## src/rtl/varint_encoder_param.sv

```systemverilog
// Protobuf base-128 varint encoder: takes DATA_W-bit words and emits 7-bit groups
// LSB-first, one byte per cycle, with optional per-word zigzag mapping for signed fields.
module varint_encoder_param #(
  parameter int DATA_W    = 64,
  parameter int ZIGZAG_EN = 1
) (
  input  logic              clk,
  input  logic              reset,
  input  logic              in_valid,
  output logic              in_ready,
  input  logic [DATA_W-1:0] in_data,
  input  logic              in_zigzag,
  output logic              out_valid,
  input  logic              out_ready,
  output logic [7:0]        out_byte,
  output logic              out_last,
  output logic [3:0]        out_len,
  output logic [31:0]       word_cnt,
  output logic              busy
);

  localparam int   MAX_B = (DATA_W + 6) / 7;
  localparam logic ZZ_ON = (ZIGZAG_EN != 0);

  typedef enum logic {IDLE, EMIT} state_t;

  state_t            r_state;
  logic [DATA_W-1:0] r_data;
  logic [3:0]        r_len;
  logic [31:0]       r_word_cnt;

  logic              w_emit;
  logic              w_more;
  logic              w_zz;
  logic              w_in_xfer;
  logic [DATA_W-1:0] w_load;

  // Zigzag: sign bit folded into the LSB so small magnitudes stay short.
  function automatic logic [DATA_W-1:0] zigzag(input logic signed [DATA_W-1:0] x);
    logic signed [DATA_W-1:0] s;
    s = (x <<< 1) ^ (x >>> (DATA_W - 1));
    return s;
  endfunction

  assign w_emit    = (r_state == EMIT);
  assign w_more    = (|r_data[DATA_W-1:7]) && (r_len < 4'(MAX_B));
  assign w_zz      = ZZ_ON & in_zigzag;
  assign w_load    = w_zz ? zigzag(in_data) : in_data;
  assign in_ready  = ~w_emit | (~w_more & out_ready);
  assign w_in_xfer = in_valid & in_ready;

  // Outputs decode only registered state, so they hold steady under backpressure.
  assign out_valid = w_emit;
  assign out_byte  = w_emit ? {w_more, r_data[6:0]} : 8'h00;
  assign out_last  = w_emit & ~w_more;
  assign out_len   = (w_emit & ~w_more) ? r_len : 4'd0;
  assign word_cnt  = r_word_cnt;
  assign busy      = w_emit;

  always_ff @(posedge clk or posedge reset) begin
    if (reset) begin
      r_state    <= IDLE;
      r_data     <= '0;
      r_len      <= 4'd0;
      r_word_cnt <= 32'd0;
    end else begin
      case (r_state)
        IDLE: begin
          if (w_in_xfer) begin
            r_data  <= w_load;
            r_len   <= 4'd1;
            r_state <= EMIT;
          end
        end
        EMIT: begin
          if (out_ready) begin
            if (w_more) begin
              r_data <= r_data >> 7;
              r_len  <= r_len + 4'd1;
            end else begin
              r_word_cnt <= r_word_cnt + 32'd1;
              // Last byte leaving: chain straight into the next word if one is offered.
              if (w_in_xfer) begin
                r_data <= w_load;
                r_len  <= 4'd1;
              end else begin
                r_state <= IDLE;
              end
            end
          end
        end
        default: r_state <= IDLE;
      endcase
    end
  end

endmodule

```

## config.mk

```make
export PLATFORM = ihp-sg13g2
export DESIGN_NAME = varint_encoder_param
export DESIGN_NICKNAME = d
export VERILOG_FILES = /design/src/rtl/varint_encoder_param.sv
export SDC_FILE = /design/constraint.sdc
export NUM_CORES = 1
export LEC_CHECK = 0
export ABC_CLOCK_PERIOD_IN_PS = 3420
export BUFFER_PORTS_ARGS = -buffer_cell sg13g2_buf_2
export CORE_ASPECT_RATIO = 0.5
export CORE_MARGIN = 20
export CORE_UTILIZATION = 52
export CTS_CLUSTER_SIZE = 4
export DETAILED_ROUTE_END_ITERATION = 8
export MAX_ROUTING_LAYER = Metal4
export PLACE_DENSITY = 0.73
export SYNTH_ARGS = -nofsm -noshare
export SYNTH_HDL_FRONTEND = slang
export SYNTH_SLANG_ARGS = --single-unit
export TNS_END_PERCENT = 1
```

## constraint.sdc

```tcl
create_clock -name clk -period 3.42 [get_ports clk]
set_input_delay 0.171 -clock clk [delete_from_list [all_inputs] [get_ports clk]]
set_output_delay 0.171 -clock clk [all_outputs]
set_load 0.005 [all_outputs]
```

==> impl_metrics.ini, run 1 <==
[critical_path]
crit_arrival_ns = 2.09
r2r-end = r_data[34]$_DFFE_PP0P_
startpoint_type = register
endpoint_kind = output pin
timing.rr.start = r_data[9]$_DFFE_PP0P_
critPathCapture = out_len[1]
ff2ff_path_depth = 9
rrSetupSlack_ns = 1.31
critPathKind = reg2out
crit_fanout = 8
worst_ep_required_time_ns = 3.25
crit_path_start = r_data[9]$_DFFE_PP0P_

[pwr]
power_mw = 4.42
power.leakage_nw = 591
p_per_area_nw_per_um2 = 329
vdd_drop_max_mv = 10.1

[clocking]
clk_latency_ns = 0.30
cts_resized = 0
cts_made_buffers = 17
cts_tree = built
cts_max_path_buffers = 2
postCtsHoldBufs = 0
htreeDepth = 4
ctsRootBufferMaster = buf_8
cts_sinks = 101
cts.clk_slew.worst_paths_ns = 0.03
cts_setup_buffers = 0

[synthesis]
synth-seq-cells = 101
synthSimpleGateAreaFrac = 0.192
synthMuxAreaShare = 0.00157
synthesis.nets = 834
synth_xor_area_frac = 0.120
synth_comb_area_leader = simple AND/OR/NAND/NOR gates
synth.distinct_cells = 32
synth-compound-area-share = 0.166
yosys_most_used_dff = dfrbpq_1
syn_area_um2 = 11500
synth_cells = 765
yosysWarnings = 1
yosysSeqAreaShare = 0.429
synth_area_per_cell_um2 = 15.1

[global_route]
grt_overflow_total = 0
grt_pass1_vias = 5808
grt_pass1_wl_um = 36400
grt_usage = 0.116
grt_max_degree = 17
antenna_found_initial = 0

[hold_path]
holdPathStages = 2
hold_class = in2reg

[finish]
drive_above_1_share = 0.158
fillers = 1095
area_growth_pct = 16.3
diodes = 0
finalNetCount = 1001

[sta]
timing.final.max_slew_violations = 0
setup_viol = 0
finalClockSkew_ns = 0.00428
period_minus_slack_ns = 2.26
fmax_mhz = 442
slew_headroom = 0.843
worst_pin_slew_ns = 0.395
timing.final.crit_share = 0.661
rsz0062_at_grt = no
timing_hold_violations_final = 0
drv_fanout = 1
tns_ns = 0

[floorplan]
die_area_um2 = 36400
die_x_um = 251
pin_count = 117
well_tap_count = 0
start_util = 0.538
core_area_um2 = 21500
die_y_um = 145
num_rows = 27

[outcome]
failed_checks = max-fanout violations
status = finished, violations left

[drt]
dr.pass1.iters = 5
num_vias = 5659
drt_iter0_markers = 339
drtAntennaViolNets = 0
via_per_inst = 6.01
finalWirelength_um = 23300
detail_route.wl_per_cell_um = 24.7
drcViolationCount = 0
wl_metal3_um = 10400
routed-wl-metal4_um = 504
wl_metal2_um = 12400

[place]
gp_congestion = 0.620
port_buffers = 116
dp_hpwl_um = 19000

[run]
maxCapViolations = 0
## layer usage
metal   up-vias  GRT usage  part of all wire
Metal2     2528      0.202              0.53
Metal5        -          -                 0
Metal3       82      0.137              0.45
Metal4        0    0.00215             0.022
Metal1     3049          -                 -
## layout make-up
cell class	count	area [um2]	area share
multi-input cells	529	5520	0.411
clock buffers	17	749	0.0558
repair buffers	212	1750	0.130
clock inverters	11	59.9	0.00446
flip-flops and latches	101	4950	0.369
inverters	71	394	0.0293
## where the power goes
| part | total (mW) | internal (mW) | switching [mW] |
|---|---|---|---|
| logic | 1.15 | 0.447 | 0.704 |
| clock network | 1.06 | 0.709 | 0.348 |
| registers | 2.21 | 2.05 | 0.156 |
| total | 4.42 | 3.21 | 1.21 |
## metrics by stage
step | setup WS, ns | hold slack, ns | area, um2 | cells | util
after floorplan | 1.30 | 0.264 | 11500 | 765 | -
after global placement | 1.39 | 0.272 | 12600 | 913 | 0.588
after detailed placement | 1.35 | 0.270 | 12600 | 913 | 0.588
after CTS | 1.11 | 0.0567 | 13400 | 941 | 0.626
after global routing | 0.915 | 0.0579 | 13400 | 941 | 0.626
final | 1.16 | 0.0745 | 13400 | 941 | 0.626
## flip-flops by register name, indices dropped and copies added, names as in the netlist
signal	count
r_len	4
busy	1
word_cnt	32
r_data	64
## Yosys cell counts, drive strengths merged, types with 3 or more instances
master	n	share of area
inv	71	0.034
a21o	7	0.0077
nand2b	3	0.0024
and2	7	0.0055
nand3	64	0.050
nand4	13	0.012
buf	64	0.059
nor3	16	0.014
nor2	78	0.049
xnor2	82	0.10
or2	4	0.0031
nor4	19	0.026
xor2	13	0.016
dfrbpq	101	0.43
a22oi	59	0.055
o21ai	71	0.056
a21oi	59	0.047
and4	4	0.0050
nand2	19	0.012
nand3b	7	0.0077
## cells in the final DEF, fill, tap and decap left out
cell,n
o21ai_1,71
nor2_1,78
or2_1,4
a22oi_1,59
buf_1,96
nor4_2,9
mux2_1,1
buf_16,16
or4_2,1
nand4_1,13
nand2_1,19
nor3_2,3
nor2b_1,1
nand3_1,64
inv_1,80
nor4_1,10
buf_2,116
or3_1,1
inv_2,1
xnor2_1,82
buf_8,1
and4_1,4
dfrbpq_1,101
a21oi_2,1
nand3b_1,7
and2_1,7
a21o_1,7
nor3_1,13
nand2b_1,3
inv_4,1
a21oi_1,58
xor2_1,13
## how the worst min path moves through the flow
stage	from	end	slack, ns
final	in_valid	busy$_DFF_PP0_	0.07
after detailed placement	word_cnt[31]$_DFFE_PP0P_	word_cnt[31]$_DFFE_PP0P_	0.27
after floorplan	word_cnt[31]$_DFFE_PP0P_	word_cnt[31]$_DFFE_PP0P_	0.26
after global routing	in_valid	busy$_DFF_PP0_	0.06
after global placement	word_cnt[31]$_DFFE_PP0P_	word_cnt[31]$_DFFE_PP0P_	0.27
after CTS	in_valid	busy$_DFF_PP0_	0.06
## cell families after synthesis
| logic type | after synthesis |
|---|---|
| muxes | 1 |
| and+or+nand+nor | 237 |
| buffers and inverters | 135 |
| xor gates and xnor gates | 95 |
| DFF | 101 |
| AOI/OAI and AO/OA | 196 |
## critical path: stages, from the launching register on
cell	delay (ns)
dfrbpq_1	0.18
nor4_1	0.28
nand4_1	0.21
nor4_2	0.25
o21ai_1	0.30
inv_4	0.08
buf_1	0.13
buf_1	0.17
and2_1	0.12
buf_2	0.08
Power figures use the tool's default switching activity.
==> run 2, diff against run 1 <==
--- a/config.mk
+++ b/config.mk
@@ -5,7 +5,7 @@
 export SDC_FILE = /design/constraint.sdc
 export NUM_CORES = 1
 export LEC_CHECK = 0
-export ABC_CLOCK_PERIOD_IN_PS = 3420
+export ABC_CLOCK_PERIOD_IN_PS = 1850
 export BUFFER_PORTS_ARGS = -buffer_cell sg13g2_buf_2
 export CORE_ASPECT_RATIO = 0.5
 export CORE_MARGIN = 20
@@ -13,7 +13,7 @@
 export CTS_CLUSTER_SIZE = 4
 export DETAILED_ROUTE_END_ITERATION = 8
 export MAX_ROUTING_LAYER = Metal4
-export PLACE_DENSITY = 0.73
+export PLACE_DENSITY = 0.76
 export SYNTH_ARGS = -nofsm -noshare
 export SYNTH_HDL_FRONTEND = slang
 export SYNTH_SLANG_ARGS = --single-unit
==> constraint.sdc (replaced) <==
create_clock -name clk -period 1.85 [get_ports clk]
set_input_delay 0.0925 -clock clk [delete_from_list [all_inputs] [get_ports clk]]
set_output_delay 0.0925 -clock clk [all_outputs]
set_load 0.005 [all_outputs]
==> run 2 against run 1 <==
Clock power is 85% higher; global-route usage is 0.64 points higher; the run still ends with max-fanout violations unresolved; first-iteration DRC count is 30% higher; sequential power is 86% higher; combinational power is 97% higher; final cell count is 1.8% higher; core utilization is 1.3 points higher; total power is 89% higher; final area is 2.1% higher; die area stayed put; critical path type unchanged; non-clock buffer count is 17 higher.
==> impl_metrics.ini, run 2 (synthesis gave the netlist of run 1 again) <==
[place]
gp_congestion = 0.615
port_buffers = 116
dp_hpwl_um = 19700
place_inst = 921

[pwr]
power.leakage_nw = 569
vdd_drop_max_mv = 14.4
power_mw = 8.33
p_per_area_nw_per_um2 = 608

[critical_path]
ff2ff_path_depth = 10
crit_arrival_ns = 1.62
crit_fanout = 6
endpoint_kind = output pin
critPathKind = reg2out
startpoint_type = register
worst_ep_required_time_ns = 1.76

[floorplan]
die_area_um2 = 36400
die_x_um = 251
well_tap_count = 0
core_area_um2 = 21500
die_y_um = 145
start_util = 0.538
pin_count = 117
num_rows = 27

[drt]
drtAntennaViolNets = 0
num_vias = 5957
detail_route.wl_per_cell_um = 25.8
drt_iter0_markers = 440
dr.pass1.iters = 5
finalWirelength_um = 24700
via_per_inst = 6.22
drcViolationCount = 0

[run]
maxCapViolations = 0

[hold_path]
hold_class = in2reg
holdPathStages = 4

[sta]
finalHoldWorstSlack_ns = 0.0878
timing_hold_violations_final = 0
rsz0062_at_grt = yes
fmax_mhz = 583
timing.final.crit_share = 0.928
slew_headroom = 0.846
tns_ns = 0
setup_viol = 0
worst_pin_slew_ns = 0.386
timing.final.max_slew_violations = 0
drv_fanout = 1
finalClockSkew_ns = 0.00862
period_minus_slack_ns = 1.72

[global_route]
grtUsagemetal4 = 0
top_usage_layer = Metal2
grt_overflow_total = 0
use_metal3 = 0.139
grt_max_degree = 17
antenna_found_initial = 0
grt_usage = 0.122
grt_pass1_vias = 5987
grtUsagemetal2 = 0.223
grt_pass1_wl_um = 38400

[clocking]
ctsRootBufferMaster = buf_8
cts_made_buffers = 17
clk_latency_ns = 0.30
cts.clk_slew.worst_paths_ns = 0.03
htreeDepth = 4
cts_max_path_buffers = 2
cts_tree = built
cts_sinks = 101

[finish]
finalNetCount = 1018
largest_register_ffs = 64
drive_above_1_share = 0.186
largest_register = r_data
diodes = 0
layout.cells.non_filler = 958
area_growth_pct = 18.7
layout_common_cells = buf_2, dfrbpq_1, buf_1, xnor2_1, inv_1
final_common_cell = buf_2

[outcome]
status = finished, violations left
failed_checks = max-fanout violations
-- run 2: cell types whose count changed in the layout (fill, tap and decap cells not counted), sizes merged --
cell         before  now
buf             229  245
dlygate4sd3       0    1
-- run 2: path summary, 6_finish.rpt --
kind,from,to,slack [ns]
max,r_data[58]$_DFFE_PP0P_,out_len[1],0.13
min,in_data[59],r_data[59]$_DFFE_PP0P_,0.09
max reg2reg,r_data[58]$_DFFE_PP0P_,word_cnt[14]$_DFFE_PP0P_,0.15
min reg2reg,word_cnt[31]$_DFFE_PP0P_,word_cnt[31]$_DFFE_PP0P_,0.27
max in group asynchronous,reset,r_data[52]$_DFFE_PP0P_,1.22
min in group asynchronous,reset,word_cnt[16]$_DFFE_PP0P_,0.21
-- run 2: layer usage --
metal | part of all wire | vias to the layer above | routed length, um
Metal2 | 0.54 | 2725 | 13300
Metal5 | 0 | - | 0
Metal1 | - | 3077 | -
Metal4 | 0.031 | 0 | 769
Metal3 | 0.43 | 155 | 10600
-- run 2: report_power, final --
| group | internal (mW) | switching [mW] |
|---|---|---|
| sequential | 3.80 | 0.301 |
| clock | 1.31 | 0.653 |
| combinational | 0.913 | 1.35 |
-- run 2: through the flow --
step	setup slack (ns)	utilization	area [um2]
2_1_floorplan	0.459	-	11500
3_3_place_gp	0.154	0.594	12800
4_1_cts	-0.00313	0.636	13600
3_5_place_dp	0.0976	0.594	12800
6_report	0.134	0.639	13700
5_1_grt	-0.0235	0.639	13700
-- run 2: repair_timing --
| action | CTS | global route |
|---|---|---|
| hold buffers | 1 | 0 |
| endpoints found under the setup margin | 5 | 5 |
| endpoints found under the hold margin | 1 | 0 |
| pin swaps | 4 | 4 |
| cloned | 0 | 0 |
| setup buffers | 3 | 5 |
| resized for setup | 4 | 6 |
-- run 2: critical path: stages, from the launching register on --
cell,delay [ns]
dfrbpq_1,0.21
nor4_2,0.16
nand4_1,0.12
buf_2,0.11
nor4_2,0.20
o21ai_1,0.20
inv_4,0.05
buf_4,0.10
and2_1,0.09
buf_2,0.08
-- run 2: area by class of cell --
| type | count | area [um2] |
|---|---|---|
| fill | 1120 | 7760 |
| multi-input combinational | 529 | 5570 |
| sequential | 101 | 4950 |
| timing repair buffer | 229 | 1980 |
| clock buffer | 17 | 749 |
| inverter | 71 | 396 |
| clock inverter | 11 | 59.9 |
==> run 3, diff against run 2 <==
--- a/config.mk
+++ b/config.mk
@@ -5,7 +5,7 @@
 export SDC_FILE = /design/constraint.sdc
 export NUM_CORES = 1
 export LEC_CHECK = 0
-export ABC_CLOCK_PERIOD_IN_PS = 1850
+export ABC_CLOCK_PERIOD_IN_PS = 1710
 export BUFFER_PORTS_ARGS = -buffer_cell sg13g2_buf_2
 export CORE_ASPECT_RATIO = 0.5
 export CORE_MARGIN = 20
@@ -13,7 +13,7 @@
 export CTS_CLUSTER_SIZE = 4
 export DETAILED_ROUTE_END_ITERATION = 8
 export MAX_ROUTING_LAYER = Metal4
-export PLACE_DENSITY = 0.76
+export PLACE_DENSITY = 0.73
 export SYNTH_ARGS = -nofsm -noshare
 export SYNTH_HDL_FRONTEND = slang
 export SYNTH_SLANG_ARGS = --single-unit
==> constraint.sdc (replaced) <==
create_clock -name clk -period 1.71 [get_ports clk]
set_input_delay 0.0855 -clock clk [delete_from_list [all_inputs] [get_ports clk]]
set_output_delay 0.0855 -clock clk [all_outputs]
set_load 0.005 [all_outputs]
==> run 3 against run 2 <==
Die area unchanged; global-route usage is essentially flat; worst setup slack worse by 0.11 ns; critical path depth rose by 1; the flow still finishes with violations (max-fanout violations); first-iteration DRC count decreased by 28%; critical endpoint is now out_len[2]; final cell count rose by 2.8%; sequential share of layout area is 0.95 points lower; clock-buffer cell count is the same; worst hold slack got worse by 0.060 ns; sequential power up 7.3%; clock power increased by 9%.
==> impl_metrics.ini, run 3 (synthesis gave the netlist of run 1 again) <==
[sta]
period_minus_slack_ns = 1.68
timing_hold_violations_final = 0
timing.final.crit_share = 0.983
finalClockSkew_ns = 0.00704
rsz0062_at_grt = yes
fmax_mhz = 595
worst_pin_slew_ns = 0.274
tns_ns = 0
timing.final.max_slew_violations = 0
setup_viol = 0
slew_headroom = 0.891
worst_slack_ns = 0.0283
drv_fanout = 1

[floorplan]
pin_count = 117
num_rows = 27
die_area_um2 = 36400
start_util = 0.538
die_x_um = 251
well_tap_count = 0
core_area_um2 = 21500
die_y_um = 145

[clocking]
htreeDepth = 4
cts_tree = built
cts_max_path_buffers = 2
cts.clk_slew.worst_paths_ns = 0.03
ctsRootBufferMaster = buf_8
clk_latency_ns = 0.30
cts_made_buffers = 17
cts_sinks = 101

[run]
maxCapViolations = 0

[critical_path]
startpoint_type = register
endpoint_kind = output pin
crit_arrival_ns = 1.60
r2r-end = word_cnt[20]$_DFFE_PP0P_
rrSetupSlack_ns = 0.06
ff2ff_path_depth = 10
critPathKind = reg2out
crit_fanout = 6
timing.rr.start = r_data[41]$_DFFE_PP0P_
worst_ep_required_time_ns = 1.62
critPathCapture = out_len[2]
crit_path_start = r_data[41]$_DFFE_PP0P_

[global_route]
grt_overflow_total = 0
grt_usage = 0.122
grt_pass1_wl_um = 38300
grt_max_degree = 17
antenna_found_initial = 0
grt_pass1_vias = 5979

[hold_path]
hold_class = in2async

[finish]
largest_register_ffs = 64
layout_common_cells = buf_2, buf_1, dfrbpq_1, xnor2_1, inv_1
fillers = 1088
diodes = 0
largest_register = r_data
final_common_cell = buf_2
utilization = 0.656
final_area_um2 = 14100
seqCellArea_um2 = 4950
area_growth_pct = 22.0
drive_above_1_share = 0.203
finalNetCount = 1045
multi_input_area_um2 = 5610

[pwr]
power_mw = 9.17
clockPowerShare = 0.232
p_switching_mw = 2.53
vdd_drop_max_mv = 10.4
p_int_mw = 6.64
p_seq_frac = 0.480
swShare = 0.276
power.share.combinational = 0.288
power.leakage_nw = 554
p_per_area_nw_per_um2 = 651

[drt]
drcViolationCount = 0
drtAntennaViolNets = 0
num_vias = 5961
via_per_inst = 6.05
dr.pass1.iters = 5
detail_route.wl_per_cell_um = 25.1
drt_iter0_markers = 318
finalWirelength_um = 24700

[place]
port_buffers = 116
gp_congestion = 0.622
pre_cts_ws_ns = -0.0315
dp_hpwl_um = 19900
dpl_cell_area_um2 = 13000

[outcome]
status = finished, violations left
failed_checks = max-fanout violations
## run 3: cell count changes in the layout (fill, tap and decap cells not counted), sizes merged
cell / delta
buf: +27
## run 3: per-layer routing
layer   vias to the layer above  share of wire  wire, um  GRT usage
Metal2                     2718           0.56     13800      0.220
Metal5                        -              0         0          -
Metal1                     3140              -         -          -
Metal4                        0          0.015       364          0
Metal3                      103           0.43     10600      0.140
## run 3: worst min path at each step
stage	from	slack [ns]	end
2_1_floorplan	in_valid	0.18	busy$_DFF_PP0_
3_3_place_gp	word_cnt[31]$_DFFE_PP0P_	0.27	word_cnt[31]$_DFFE_PP0P_
3_5_place_dp	word_cnt[31]$_DFFE_PP0P_	0.27	word_cnt[31]$_DFFE_PP0P_
4_1_cts	out_ready	0.01	word_cnt[5]$_DFFE_PP0P_
5_1_grt	reset	0.02	r_data[0]$_DFFE_PP0P_
6_report	reset	0.03	r_data[0]$_DFFE_PP0P_
## run 3: per-stage QoR
step / cells / hold WS [ns]
global route: 985 / 0.0225
CTS: 976 / 0.00977
global placement: 943 / 0.272
detailed placement: 943 / 0.272
finish: 985 / 0.0278
floorplan: 765 / 0.182
## run 3: worst max-delay path: stages, from the launching register on
cell and delay [ns]:
dfrbpq_2 0.19, nor4_2 0.18, nand4_1 0.15, buf_2 0.12, nor4_2 0.20, o21ai_1 0.11
buf_4 0.11, inv_8 0.03, buf_16 0.06, and2_1 0.08, buf_2 0.08
## run 3: final cells by class
class / instances / area share
repair buffers: 256 / 0.164
multi-input cells: 529 / 0.398
inverters: 71 / 0.0289
flip-flops and latches: 101 / 0.352
clock buffers: 17 / 0.0532
clock inverters: 11 / 0.00425
## run 3: power by group through the flow
| stage | Sequential (mW) | Combinational (mW) | Clock [mW] |
|---|---|---|---|
| after global routing | 4.44 | 2.91 | 2.22 |
| after global placement | 4.39 | 2.39 | 0 |
| final | 4.40 | 2.64 | 2.13 |
| after detailed placement | 4.40 | 2.46 | 0 |
| after floorplan | 4.33 | 1.74 | 0 |
| after CTS | 4.38 | 2.49 | 2.15 |
## run 3: repair_timing
action,4_1_cts,5_1_grt
setup endpoints to repair,24,60
cloned,0,0
hold buffers,1,0
hold endpoints to repair,1,0
pin swaps,6,28
setup buffers,4,9
resized for setup,3,33
